File: config.mk
export PLATFORM = ihp-sg13g2
export DESIGN_NAME = uart_rx
export DESIGN_NICKNAME = d
export VERILOG_FILES = /design/src/rtl/uart_pkg.sv /design/src/rtl/uart_sync2.sv /design/src/rtl/uart_rx.sv
export SDC_FILE = /design/constraint.sdc
export NUM_CORES = 1
export LEC_CHECK = 0
export ABC_AREA = 1
export ABC_CLOCK_PERIOD_IN_PS = 1010
export BUFFER_PORTS_ARGS = -buffer_cell sg13g2_buf_1
export CORE_MARGIN = 30
export CORE_UTILIZATION = 50
export CTS_BUF_LIST = sg13g2_buf_2
export DETAILED_ROUTE_END_ITERATION = 10
export PLACE_DENSITY = 0.75
export SLEW_MARGIN = 40
export SYNTH_ARGS = -nofsm -noshare
export SYNTH_HDL_FRONTEND = slang
export SYNTH_SLANG_ARGS = --single-unit
File: constraint.sdc
create_clock -name clk -period 1.01 [get_ports clk]
set_input_delay 0 -clock clk [delete_from_list [all_inputs] [get_ports clk]]
set_output_delay 0 -clock clk [all_outputs]
set_load 0.02 [all_outputs]
File: src/rtl/uart_pkg.sv
// uart_pkg: constants and FSM state type shared by the FMB UART transmitter
// and receiver.
package uart_pkg;

   localparam int unsigned UART_DATA_BITS    = 8;
   // 21.74 MHz system clock / 115200 baud
   localparam int unsigned UART_CLKS_PER_BIT = 189;

   typedef enum logic [2:0] {
      IDLE,
      START,
      DATA,
      PARITY,
      STOP,
      WAIT_IDLE
   } rx_state_t;

endpackage

File: src/rtl/uart_sync2.sv
// uart_sync2: two-flop synchronizer for an asynchronous board input.
// The reset value is a parameter so idle-high lines can be preset high.
module uart_sync2 #(
   parameter logic RESET_VAL = 1'b0
) (
   input  logic clk,
   input  logic rst_n,
   input  logic d,
   output logic q
);

   logic meta;

   // Two-stage capture of the asynchronous input.
   always_ff @(posedge clk or negedge rst_n) begin
      if (!rst_n) begin
         meta <= RESET_VAL;
         q    <= RESET_VAL;
      end else begin
         meta <= d;
         q    <= meta;
      end
   end

endmodule

File: src/rtl/uart_rx.sv
// uart_rx: UART receiver with mid-bit sampling, 8N1 frames by default.
// Define UART_RX_PARITY_EN to build the 8E1 variant with a live parity_err.
// Received bytes are held in a valid/ack register with frame/parity status;
// a byte completing while the register is still full is dropped and
// signalled by a one-cycle overrun pulse.
module uart_rx
   import uart_pkg::*;
#(
   parameter int unsigned CLKS_PER_BIT = UART_CLKS_PER_BIT
) (
   input  logic                      clk,
   input  logic                      rst,
   input  logic                      ser_in,
   input  logic                      rx_ack,
   output logic [UART_DATA_BITS-1:0] rx_data,
   output logic                      rx_valid,
   output logic                      frame_err,
   output logic                      parity_err,
   output logic                      overrun,
   output logic                      rx_busy
);

   localparam int unsigned        CNT_W        = $clog2(CLKS_PER_BIT);
   localparam logic [CNT_W-1:0]   BIT_LAST     = CNT_W'(CLKS_PER_BIT - 1);
   localparam logic [CNT_W-1:0]   HALF_BIT     = CNT_W'(CLKS_PER_BIT / 2);
   localparam int unsigned        BCNT_W       = $clog2(UART_DATA_BITS);
   localparam logic [BCNT_W-1:0]  BIT_IDX_LAST = BCNT_W'(UART_DATA_BITS - 1);

   logic                      rxs;
   rx_state_t                 state;
   logic [CNT_W-1:0]          baud_cnt;
   logic [BCNT_W-1:0]         bit_cnt;
   logic [UART_DATA_BITS-1:0] shreg;
   logic                      bit_tick;
   logic                      half_tick;
   logic                      byte_done;
   logic                      par_flag;

   uart_sync2 #(
      .RESET_VAL (1'b1)
   ) u_sync (
      .clk   (clk),
      .rst_n (rst),
      .d     (ser_in),
      .q     (rxs)
   );

   assign bit_tick  = (baud_cnt == BIT_LAST);
   assign half_tick = (baud_cnt == HALF_BIT);
   assign byte_done = (state == STOP) && bit_tick;
   assign rx_busy   = (state != IDLE);

`ifdef UART_RX_PARITY_EN
   logic par_bad;

   // Even-parity check of the received byte against the parity bit.
   always_ff @(posedge clk or negedge rst) begin
      if (!rst) begin
         par_bad <= 1'b0;
      end else if ((state == PARITY) && bit_tick) begin
         par_bad <= (^shreg) ^ rxs;
      end
   end

   assign par_flag = par_bad;
`else
   assign par_flag = 1'b0;
`endif

   // Frame sequencing: start qualification, data/parity/stop sampling.
   always_ff @(posedge clk or negedge rst) begin
      if (!rst) begin
         state    <= IDLE;
         baud_cnt <= '0;
         bit_cnt  <= '0;
         shreg    <= '0;
      end else begin
         case (state)
            IDLE: begin
               baud_cnt <= '0;
               if (!rxs) begin
                  state   <= START;
                  bit_cnt <= '0;
               end
            end
            START: begin
               if (half_tick) begin
                  baud_cnt <= '0;
                  state    <= rxs ? IDLE : DATA;
               end else begin
                  baud_cnt <= baud_cnt + CNT_W'(1);
               end
            end
            DATA: begin
               if (bit_tick) begin
                  baud_cnt <= '0;
                  shreg    <= {rxs, shreg[UART_DATA_BITS-1:1]};
                  bit_cnt  <= bit_cnt + BCNT_W'(1);
                  if (bit_cnt == BIT_IDX_LAST) begin
`ifdef UART_RX_PARITY_EN
                     state <= PARITY;
`else
                     state <= STOP;
`endif
                  end
               end else begin
                  baud_cnt <= baud_cnt + CNT_W'(1);
               end
            end
`ifdef UART_RX_PARITY_EN
            PARITY: begin
               if (bit_tick) begin
                  baud_cnt <= '0;
                  state    <= STOP;
               end else begin
                  baud_cnt <= baud_cnt + CNT_W'(1);
               end
            end
`endif
            STOP: begin
               if (bit_tick) begin
                  baud_cnt <= '0;
                  state    <= rxs ? IDLE : WAIT_IDLE;
               end else begin
                  baud_cnt <= baud_cnt + CNT_W'(1);
               end
            end
            WAIT_IDLE: begin
               baud_cnt <= '0;
               if (rxs) begin
                  state <= IDLE;
               end
            end
            default: begin
               state    <= IDLE;
               baud_cnt <= '0;
            end
         endcase
      end
   end

   // Holding register: load on completion when free or acked, else overrun.
   always_ff @(posedge clk or negedge rst) begin
      if (!rst) begin
         rx_data    <= '0;
         rx_valid   <= 1'b0;
         frame_err  <= 1'b0;
         parity_err <= 1'b0;
         overrun    <= 1'b0;
      end else begin
         overrun <= 1'b0;
         if (byte_done) begin
            if (!rx_valid || rx_ack) begin
               rx_data    <= shreg;
               frame_err  <= ~rxs;
               parity_err <= par_flag;
               rx_valid   <= 1'b1;
            end else begin
               overrun <= 1'b1;
            end
         end else if (rx_valid && rx_ack) begin
            rx_valid <= 1'b0;
         end
      end
   end

endmodule

After elaboration in Yosys (flattened, before gate mapping)
Index checks and enable logic that the tools add are counted.
{"block": "classes", "n_mux": 20, "n_reduce_logical": 14, "add_sub_neg": 2, "n_bitwise": 1, "n_eq_ne": 14}
{"cell": "$mux 3", "n": 9}
{"cell": "$mux 8", "n": 2}
{"cell": "$pmux 8 s2", "n": 1}
{"cell": "$pmux 3 s5", "n": 1}
{"cell": "$ne 2x2->1 const B", "n": 5}
{"cell": "$eq 3x3->1 const B", "n": 3}
{"cell": "$add 8x1->8 const B", "n": 1}
{"cell": "$eq 8x7->1 const B", "n": 1}
{"cell": "$eq 8x8->1 const B", "n": 1}
{"cell": "$pmux 3 s2", "n": 1}
{"cell": "$reduce_and 2->1", "n": 3}
{"cell": "$reduce_and 6->1", "n": 1}
{"cell": "$mux 1", "n": 5}
{"cell": "$ne 2x1->1 const B", "n": 2}
{"cell": "$reduce_bool 2->1", "n": 2}
{"cell": "$add 3x1->3 const B", "n": 1}
{"cell": "$eq 3x1->1 const B", "n": 1}
{"cell": "$eq 3x2->1 const B", "n": 1}
{"cell": "$logic_not 3->1", "n": 1}
{"cell": "$reduce_and 3->1", "n": 1}
{"cell": "$reduce_bool 3->1", "n": 1}
{"cell": "$logic_and 1x1->1", "n": 2}
{"cell": "$mux 2", "n": 1}
{"cell": "$reduce_or 2->1", "n": 1}
{"cell": "other kinds (3)", "n": 3}
{"block": "totals", "input_bits": 4, "wordCells": 61, "regBits": 35}

Depth between registers and ports, before layout
Gate-level depths: netlist of run 1.
{"block": "logic_depth", "ltp_word": 4, "ltp_mapped": 9, "ltp_nobuf": 9}

Modules after synthesis
Synthesis of run 1 repeated with hierarchy kept, for this count alone.
{"block": "unflattened", "cells_unflattened": 180, "area_unflattened_um2": 2928.4}
{"module": "uart_rx", "area_per_inst_um2": 2815.9, "cells_each": 176, "n_inst": 1}
{"module": "uart_sync2", "area_per_inst_um2": 112.5, "cells_each": 4, "n_inst": 1}

Least setup slack after synthesis of run 1
No wires, ideal clock.
{"block": "synth_path", "path_type": "register to register", "start": "reg baud_cnt[2]", "end": "reg frame_err", "t_required_ns": 0.883, "path_stages_with_launch": 9, "setup_slack_ns": 0.076, "t_arrival_ns": 0.807, "n_path_buf": 2, "setup_time_ns": 0.127, "path_cell_list": "dfrbpq_1 > nand2_2 > nor2b_2 > nand3_1 > inv_2 > nand3b_1 > buf_4 > buf_16 > o21ai_1"}
{"block": "synth_via", "elab_chain_cells": 3}
{"element": "start, declared", "line": "uart_rx.sv:31", "text": "logic [CNT_W-1:0] baud_cnt;"}
{"element": "start signal, assigned", "line": "uart_rx.sv:91", "text": "baud_cnt <= baud_cnt + CNT_W'(1);"}
{"element": "start signal, assigned", "line": "uart_rx.sv:107", "text": "baud_cnt <= baud_cnt + CNT_W'(1);"}
{"element": "start signal, assigned", "line": "uart_rx.sv:125", "text": "baud_cnt <= baud_cnt + CNT_W'(1);"}
{"element": "$eq 8x8->1", "line": "uart_rx.sv:48", "text": "assign bit_tick = (baud_cnt == BIT_LAST);"}
{"element": "$logic_and 1x1->1", "line": "uart_rx.sv:50", "text": "assign byte_done = (state == STOP) && bit_tick;"}
{"element": "$reduce_and 2->1 (no line)"}
{"element": "end signal, assigned", "line": "uart_rx.sv:155", "text": "frame_err <= ~rxs;"}
{"element": "end, declared", "line": "uart_rx.sv:17", "text": "output logic frame_err,"}
No other way between the ends.
A chain may end at the register's enable or synchronous reset.

Worst setup path in the final report of run 1
{"block": "layout_path", "start": "reg baud_cnt[6]", "end": "reg rx_data[4]"}
{"block": "layout_via", "elab_chain_cells": 3}
{"element": "$eq 8x8->1", "line": "uart_rx.sv:48"}
{"element": "$logic_and 1x1->1", "line": "uart_rx.sv:50"}
{"element": "$reduce_and 2->1 (no line)"}
{"element": "end signal, assigned", "line": "uart_rx.sv:154", "text": "rx_data <= shreg;"}
{"element": "end, declared", "line": "uart_rx.sv:15", "text": "output logic [UART_DATA_BITS-1:0] rx_data,"}
No other way between the ends.

==> qor.yml, run 1 <==
whs_ns: 0.0286
rows: 20
setup_viol: 0
wl_per_cell_um: 19.4
postRouteAntennaNets: 0
syn_inst: 180
dr.pass1.iters: 4
drt-total-wl_um: 4690
synth_area_mm2: 0.00292
hpwl_um: 3520
setup_ws_ns: 0.0205
crit_path_max_incr_delay_ns: 0.21
grt_use_total_pct: 3.79
vias_per_cell: 5.28
avgSynthCellArea_um2: 16.2
cp-end-kind: "flop"
drv_cap: 0
clock_path_buffers: 2
total_power_mw: 3.36
relSlewSlack_pct: 90.4
worstHoldPathType: "in -> async"
drive_above_1_share_pct: 19.9
period_needed_ns: 0.989
path_class: "reg -> reg"
grt_pass1_wl_um: 7540
grt_pass1_vias: 1289
fp.coreArea_mm2: 0.00573
h-tree-depth: 3
clockRootBuffer: "buf_2"
die_area_mm2: 0.0186
yosys_warnings: 1
drt-metal2-wl_um: 2650
critPathArrivalTime_ns: 1.10
cts_buffers: 9
path_delay_family: "simple AND/OR/NAND/NOR gates"
initial_utilization_pct: 51.0
synth_seq_cells: 35
outcome: "completed"
tapCellCount: 0
initialDrtViolationCount: 45
worst-path-max-fanout: 5
worstSkewPairLatency_ns: 0.25
finalCritPeriodShare_pct: 98.0
route.metal4.wl_um: 129
grt_antenna_before_repair: 0
grt_max_degree: 9
leakagePower_nw: 155
n_antenna_cell: 0
slowest_stage: "dfrbpq_1"
rsz0062_at_grt: "yes"
vias: 1273
ioPinCount: 17
synth-seq-area-share_pct: 58.7
die_h_um: 136
tightest_slew_ns: 0.240
critPathRequiredTime_ns: 1.12
port_buffers: 15
path_cells: "nor3_2 > nand3_1 > inv_2 > nand3b_1 > buf_4 > buf_1 > o21ai_1"
crit_buf_inv: 3
fmax_mhz: 1010
cp-start-kind: "flop"
utilization_pct: 60.7
final-hold-violation-count: 0
drv_fanout: 0
place_ws_ns: -0.0430
routed-wl-metal3_um: 1910
peakVddDrop_mv: 5.88
placed_area_mm2: 0.00318
dieWidth_um: 136
final_cells: 241
cts_tree: "built"
yosysUniqueCellTypes: 24
pwr_density_cell_mw_per_mm2: 965
clk_pin_slew_worst_paths_ns: 0.06
drc_errors: 0
syn_to_final_growth_pct: 19.0
place_congestion: 0.489
drv_slew: 0
fin_nets: 242
finClkSkew_ns: 0.00859
grt-ovfl-total: 0
cts_num_sinks: 35
stdcell_area_mm2: 0.00348
numPlacedInstances: 217
synth_fp_nets: 184
setup_tns_ns: 0
## Yosys cell counts, drive strengths merged
cell | number | area (µm²)
nand2 | 45 | 337
dfrbpq | 35 | 1710
inv | 26 | 151
o21ai | 21 | 191
nor2 | 13 | 98.0
nor3 | 10 | 98.0
nand3 | 9 | 81.6
a21oi | 4 | 36.3
buf | 4 | 81.6
nor2b | 4 | 39.9
nand2b | 3 | 27.2
and2 | 2 | 18.1
nand3b | 1 | 12.7
tielo | 1 | 7.26
xnor2 | 1 | 14.5
xor2 | 1 | 14.5
## cells by family after synthesis
group / count (synthesis) / share of synthesized area [%]
AOI/OAI and AO/OA: 25 / 7.76
xor gates and xnor gates: 2 / 0.993
buffers and inverters: 30 / 7.95
DFF: 35 / 58.7
other: 1 / 0.248
and+or+nand+nor: 87 / 24.4
## power breakdown
| group | internal (mW) | switching, mW | total, mW |
|---|---|---|---|
| clock | 0.190 | 0.314 | 0.504 |
| combinational | 0.301 | 0.468 | 0.769 |
| sequential | 2.02 | 0.0648 | 2.08 |
## cell usage in the layout (no fill, tap or decap), types with 5 or more instances in the layout
cell | netlist | layout
buf_1 | 1 | 38
nand3_1 | 9 | 9
dfrbpq_1 | 35 | 30
dfrbpq_2 | 0 | 5
nor2_1 | 12 | 11
nand2_1 | 42 | 38
nand2_2 | 3 | 7
nor3_1 | 9 | 5
buf_2 | 0 | 15
nor3_2 | 1 | 5
o21ai_1 | 21 | 21
inv_1 | 23 | 25
## final timing paths
path	startpoint	endpoint	cells past startpoint	slack [ns]
setup / recovery	baud_cnt[6]$_DFF_PN0_	rx_data[4]$_DFFE_PN0P_	7	0.02
hold / removal	rst	state[1]$_DFFE_PN0P_	1	0.03
setup reg to reg	baud_cnt[6]$_DFF_PN0_	rx_data[4]$_DFFE_PN0P_	7	0.02
hold reg to reg	u_sync.meta$_DFF_PN1_	u_sync.q$_DFF_PN1_	0	0.20
max in group asynchronous	rst	rx_data[4]$_DFFE_PN0P_	2	0.66
min in group clk	u_sync.meta$_DFF_PN1_	u_sync.q$_DFF_PN1_	0	0.20
## state kept, by name, summed over array words and instances (netlist names)
register	cells
shreg	8
state	3
u_sync.q	1
bit_cnt	3
overrun	1
rx_data	8
frame_err	1
baud_cnt	8
rx_valid	1
u_sync.meta	1
## layout make-up
| type | count | area [µm²] |
|---|---|---|
| inverters | 26 | 163 |
| flip-flops and latches | 35 | 1720 |
| clock buffers | 9 | 81.6 |
| multi-input cells | 114 | 1020 |
| repair buffers | 51 | 454 |
| clock inverters | 5 | 27.2 |
| tie cells | 1 | 7.26 |
| fillers | 318 | 2260 |
## timing repair
item                                    CTS  global route
hold buffers                              2             0
setup buffers                             1             7
gates resized for setup                   6            22
pin swaps                                 1            13
hold endpoints to repair                  3             0
endpoints found under the setup margin   16            25
cloned                                    0             0
## routing by layer
metal   GRT usage, %  part of all wire [%]  up-vias
Metal1             -                     -      710
Metal4         0.177                   2.8        0
Metal5             0                     0        -
Metal2          9.93                    57      539
Metal3          5.58                    41       24
No activity file was read; power rests on OpenSTA's default activity.
==> inputs of run 2 (changes only) <==
--- a/config.mk
+++ b/config.mk
@@ -7,12 +7,13 @@
 export LEC_CHECK = 0
 export ABC_AREA = 1
 export ABC_CLOCK_PERIOD_IN_PS = 1010
-export BUFFER_PORTS_ARGS = -buffer_cell sg13g2_buf_1
 export CORE_MARGIN = 30
 export CORE_UTILIZATION = 50
 export CTS_BUF_LIST = sg13g2_buf_2
 export DETAILED_ROUTE_END_ITERATION = 10
-export PLACE_DENSITY = 0.75
+export DONT_BUFFER_PORTS = 1
+export PLACE_DENSITY = 0.71
+export REMOVE_ABC_BUFFERS = 1
 export SLEW_MARGIN = 40
 export SYNTH_ARGS = -nofsm -noshare
 export SYNTH_HDL_FRONTEND = slang
==> run 2 against run 1 <==
Effect of this change:
- the flow now finishes with violations (max-fanout violations, negative setup slack)
- clock skew is essentially flat
- global-route usage is essentially flat
- worst setup slack worse by 0.039 ns
==> qor.yml, run 2 (synthesized netlist as in run 1, its figures left out) <==
outcome: "complete, but fails checks"
violations: "max-fanout violations, negative setup slack"
drv_fanout: 1
swShare_pct: 25.1
drv_slew: 0
period_needed_ns: 1.03
die_area_mm2: 0.0186
worstSkewPairLatency_ns: 0.24
vias_per_cell: 5.57
reg_top3: "baud_cnt (8), rx_data (8), shreg (8)"
cts_tree: "built"
route.metal4.wl_um: 208
intPower_mw: 2.49
grt_use_total_pct: 3.74
grt-ovfl-total: 0
final_common_cell: "nand2_1"
leakagePower_nw: 160
pwr_density_cell_mw_per_mm2: 958
critPathRequiredTime_ns: 1.11
comb_power_share_pct: 21.6
drc_errors: 0
clk_pin_slew_worst_paths_ns: 0.06
rows: 20
grt_antenna_before_repair: 0
p_seq_share_pct: 63.5
clock_path_buffers: 2
place_congestion: 0.507
layout_common_cells: "nand2_1 (39), inv_1 (26), dfrbpq_1 (26)"
h-tree-depth: 3
numPlacedInstances: 197
critPathArrivalTime_ns: 1.13
rsz0062_at_grt: "yes"
n_antenna_cell: 0
worst-path-max-fanout: 4
pwr-share-clk_pct: 15.0
cts_num_sinks: 35
fp.coreArea_mm2: 0.00573
tightest_slew_ns: 0.149
vias: 1275
drive_above_1_share_pct: 22.3
drv_cap: 0
ioPinCount: 17
final-hold-violation-count: 0
cp-start-kind: "flop"
utilization_pct: 60.4
grt_pass1_wl_um: 7600
grt_pass1_vias: 1234
clockRootBuffer: "buf_2"
routed-wl-metal3_um: 1970
finClkSkew_ns: 0.00893
power.switching_mw: 0.834
drt-total-wl_um: 4790
fmax_mhz: 972
cp-end-kind: "flop"
tapCellCount: 0
postRouteAntennaNets: 0
dr.pass1.iters: 4
cts_buffers: 9
drt-metal2-wl_um: 2610
dieWidth_um: 136
relSlewSlack_pct: 94.1
path_class: "reg -> reg"
finalCritPeriodShare_pct: 102
initial_utilization_pct: 51.0
wl_per_cell_um: 20.9
die_h_um: 136
initialDrtViolationCount: 87
peakVddDrop_mv: 6.83
setup_viol: 3
setup_ws_ns: -0.0184
final_cells: 229
fin_nets: 230
grt_max_degree: 36
worstHoldPathType: "in -> reg"
port_buffers: 0
syn_to_final_growth_pct: 18.5
hpwl_um: 3420
run 2: cell types whose count changed in the layout (fill, tap and decap cells not counted), moves of 2 or more:
cell / change
dfrbpq_1: -4
dfrbpq_2: +4
buf_2: -2
inv_4: -2
buf_8: +2
buf_1: -13
run 2: timing repair:
action / 4_1_cts / 5_1_grt
pin swaps: 3 / 6
setup endpoints to repair: 17 / 29
endpoints found under the hold margin: 38 / 35
setup buffers: 6 / 8
gates resized for setup: 5 / 27
hold buffers: 2 / 2
run 2: final cells by class:
| type | instances | area, µm² |
|---|---|---|
| clock buffers | 9 | 81.6 |
| tie cells | 1 | 7.26 |
| inverters | 26 | 154 |
| multi-input cells | 114 | 1030 |
| fillers | 301 | 2270 |
| clock inverters | 5 | 27.2 |
| flip-flops and latches | 35 | 1730 |
| repair buffers | 39 | 435 |
run 2: worst paths after layout:
check,startpoint,end,slack [ns],cells after the start
hold reg to reg,u_sync.meta$_DFF_PN1_,u_sync.q$_DFF_PN1_,0.20,0
setup reg to reg,baud_cnt[2]$_DFF_PN0_,rx_data[0]$_DFFE_PN0P_,-0.02,8
setup / recovery,baud_cnt[2]$_DFF_PN0_,rx_data[0]$_DFFE_PN0P_,-0.02,8
hold / removal,ser_in,u_sync.meta$_DFF_PN1_,0.16,2
min in group asynchronous,rst,state[0]$_DFFE_PN0P_,0.40,2
max in group asynchronous,rst,rx_data[0]$_DFFE_PN0P_,0.57,2
run 2: critical path: stages (launching register included):
cell and delay (ns):
dfrbpq_2 0.21, nand2_2 0.06, nor2b_2 0.04, nand3_1 0.11
inv_2 0.06, nand3b_1 0.12, buf_4 0.12, buf_2 0.08
o21ai_1 0.09
run 2: through the flow:
step	worst slack, ns	hold WS, ns	TNS (ns)	cell area, µm²	power, mW
global route	-0.100	0.121	-1.07	3460	3.47
global placement	0.0308	0.0524	0	3000	2.65
finish	-0.0184	0.158	-0.0341	3460	3.32
floorplan	-0.176	0.0508	-1.66	2840	2.52
CTS	-0.0350	-0.138	-0.131	3200	3.20
detailed placement	-0.0380	0.0537	-0.135	3000	2.69
run 2: per-layer routing:
metal	global-route usage (%)	share of wire, %
Metal5	0	0
Metal4	0	4.3
Metal3	5.66	41
Metal2	9.78	54
run 2: power groups by stage:
stage | clock network (mW) | registers, mW | logic (mW)
2_1_floorplan | 0 | 2.10 | 0.423
3_3_place_gp | 0 | 2.11 | 0.544
3_5_place_dp | 0 | 2.11 | 0.572
4_1_cts | 0.508 | 2.09 | 0.604
5_1_grt | 0.560 | 2.11 | 0.796
6_report | 0.497 | 2.11 | 0.715
==> inputs of run 3 (changes only) <==
--- a/config.mk
+++ b/config.mk
@@ -8,11 +8,11 @@
 export ABC_AREA = 1
 export ABC_CLOCK_PERIOD_IN_PS = 1010
 export CORE_MARGIN = 30
-export CORE_UTILIZATION = 50
+export CORE_UTILIZATION = 58
 export CTS_BUF_LIST = sg13g2_buf_2
 export DETAILED_ROUTE_END_ITERATION = 10
 export DONT_BUFFER_PORTS = 1
-export PLACE_DENSITY = 0.71
+export PLACE_DENSITY = 0.8
 export REMOVE_ABC_BUFFERS = 1
 export SLEW_MARGIN = 40
 export SYNTH_ARGS = -nofsm -noshare
==> run 3 against run 2 <==
Effect of this change:
- the run still ends with max-fanout violations, negative setup slack unresolved
- power is 0.21% lower
- routed wire length grew 7.1%
- non-clock buffer count increased by 3
- worst hold slack better by 0.010 ns
- first-iteration DRC count fell by 30%
- sequential share of layout area fell by 0.54 points
- flip-flop and latch count unchanged
- largest cell class unchanged
==> qor.yml, run 3 (synthesized netlist as in run 1, its figures left out) <==
intPower_mw: 2.48
route.metal4.wl_um: 212
pwr_density_cell_mw_per_mm2: 948
relSlewSlack_pct: 93.3
crit_buf_inv: 3
dr.pass1.iters: 4
port_buffers: 0
use_metal4_pct: 0
syn_to_final_growth_pct: 19.6
path_delay_family: "simple AND/OR/NAND/NOR gates"
gr-max-usage-layer: "Metal2"
drc_errors: 0
worst-path-max-fanout: 4
dieWidth_um: 131
grt-ovfl-total: 0
leakagePower_nw: 103
layout_common_cells: "nand2_1 (33), dfrbpq_1 (28), inv_1 (27), buf_1 (27), o21ai_1 (21)"
postRouteAntennaNets: 0
final_cells: 232
critPathRequiredTime_ns: 1.11
drive_above_1_share_pct: 22.0
initial_utilization_pct: 60.9
place_congestion: 0.510
stdcell_area_mm2: 0.00349
drt-metal2-wl_um: 2790
numPlacedInstances: 195
finClkSkew_ns: 0.00886
cp-start-kind: "flop"
grt_use_total_pct: 3.94
worstSkewPairLatency_ns: 0.24
clk_pin_slew_worst_paths_ns: 0.06
comb_power_share_pct: 21.7
finalCritPeriodShare_pct: 108
clock_path_buffers: 2
path_class: "reg -> reg"
grt_max_degree: 36
drv_slew: 0
drt-total-wl_um: 5130
final_common_cell: "nand2_1"
outcome: "complete, but fails checks"
crit_path_max_incr_delay_ns: 0.21
clockRootBuffer: "buf_2"
wl_per_cell_um: 22.1
pwr-share-clk_pct: 15.1
violations: "max-fanout violations, negative setup slack"
n_antenna_cell: 0
fin_nets: 233
worstHoldPathType: "in -> reg"
grt.metal2_usage_pct: 9.73
placed_area_mm2: 0.00300
rsz0062_at_grt: "yes"
tapCellCount: 0
peakVddDrop_mv: 15.3
tightest_slew_ns: 0.167
total_power_mw: 3.31
grt_pass1_vias: 1248
die_h_um: 131
hpwl_um: 3490
period_needed_ns: 1.09
vias_per_cell: 5.78
h-tree-depth: 3
cts_buffers: 9
final-hold-violation-count: 0
p_seq_share_pct: 63.2
reg_top3: "baud_cnt (8), rx_data (8), shreg (8)"
swShare_pct: 25.2
path_cells: "nor3_2 > nand3_1 > inv_2 > nand3b_1 > buf_4 > buf_8 > o21ai_1"
grt_antenna_before_repair: 0
fp.coreArea_mm2: 0.00480
cts_tree: "built"
rows: 18
fmax_mhz: 916
metal3_usage_pct: 6.40
cp-end-kind: "flop"
drv_cap: 0
setup_viol: 8
routed-wl-metal3_um: 2130
slowest_stage: "dfrbpq_2"
setup_ws_ns: -0.0819
cts_num_sinks: 35
grt_pass1_wl_um: 7650
drv_fanout: 1
vias: 1341
power.switching_mw: 0.834
initialDrtViolationCount: 61
ioPinCount: 17
die_area_mm2: 0.0172
critPathArrivalTime_ns: 1.19
run 3: path summary, 6_finish.rpt:
path	startpoint	end	slack, ns	cells after the start
max	baud_cnt[0]$_DFF_PN0_	rx_data[3]$_DFFE_PN0P_	-0.08	7
min	ser_in	u_sync.meta$_DFF_PN1_	0.17	2
max reg2reg	baud_cnt[0]$_DFF_PN0_	rx_data[3]$_DFFE_PN0P_	-0.08	7
min reg2reg	u_sync.meta$_DFF_PN1_	u_sync.q$_DFF_PN1_	0.20	0
max in group asynchronous	rst	rx_data[5]$_DFFE_PN0P_	0.57	2
min in group asynchronous	rst	state[0]$_DFFE_PN0P_	0.41	2
run 3: layer usage:
layer / up-vias / share of wire, %
Metal5: - / 0
Metal4: 0 / 4.1
Metal1: 701 / -
Metal2: 601 / 54
Metal3: 39 / 42
run 3: cell type report:
| type | count | area [µm²] |
|---|---|---|
| clock inverters | 5 | 27.2 |
| fillers | 215 | 1310 |
| multi-input cells | 114 | 1020 |
| tie cells | 1 | 7.26 |
| inverters | 26 | 152 |
| repair buffers | 42 | 479 |
| flip-flops and latches | 35 | 1730 |
| clock buffers | 9 | 81.6 |
run 3: power by group through the flow:
stage / combinational, mW / sequential (mW) / clock, mW
after floorplan: 0.423 / 2.10 / 0
after global placement: 0.536 / 2.11 / 0
after detailed placement: 0.579 / 2.11 / 0
after CTS: 0.620 / 2.08 / 0.510
after global routing: 0.814 / 2.09 / 0.568
final: 0.718 / 2.09 / 0.499
run 3: through the flow:
stage / hold WS, ns / util [%] / setup slack [ns] / TNS (ns)
floorplan: 0.0508 / - / -0.176 / -1.66
global placement: 0.0541 / 62.4 / 0.00698 / 0
detailed placement: 0.0535 / 62.4 / -0.0356 / -0.165
CTS: -0.136 / 68.2 / -0.0406 / -0.232
global route: 0.144 / 72.8 / -0.165 / -2.23
finish: 0.168 / 72.8 / -0.0819 / -0.395
run 3: worst reg2reg max path, delay by kind of cell, from the launching register on:
kind / cells / stage delay [ns]
AOI/OAI and AO/OA: 1 / 0.11
buffers and inverters: 3 / 0.26
DFF: 1 / 0.21
and+or+nand+nor: 3 / 0.37
run 3: repair_timing:
| item | in CTS | in global routing |
|---|---|---|
| pin swaps | 3 | 6 |
| hold buffers | 2 | 2 |
| gates resized for setup | 7 | 24 |
| endpoints found under the hold margin | 38 | 35 |
| endpoints found under the setup margin | 15 | 31 |
| setup buffers | 12 | 10 |
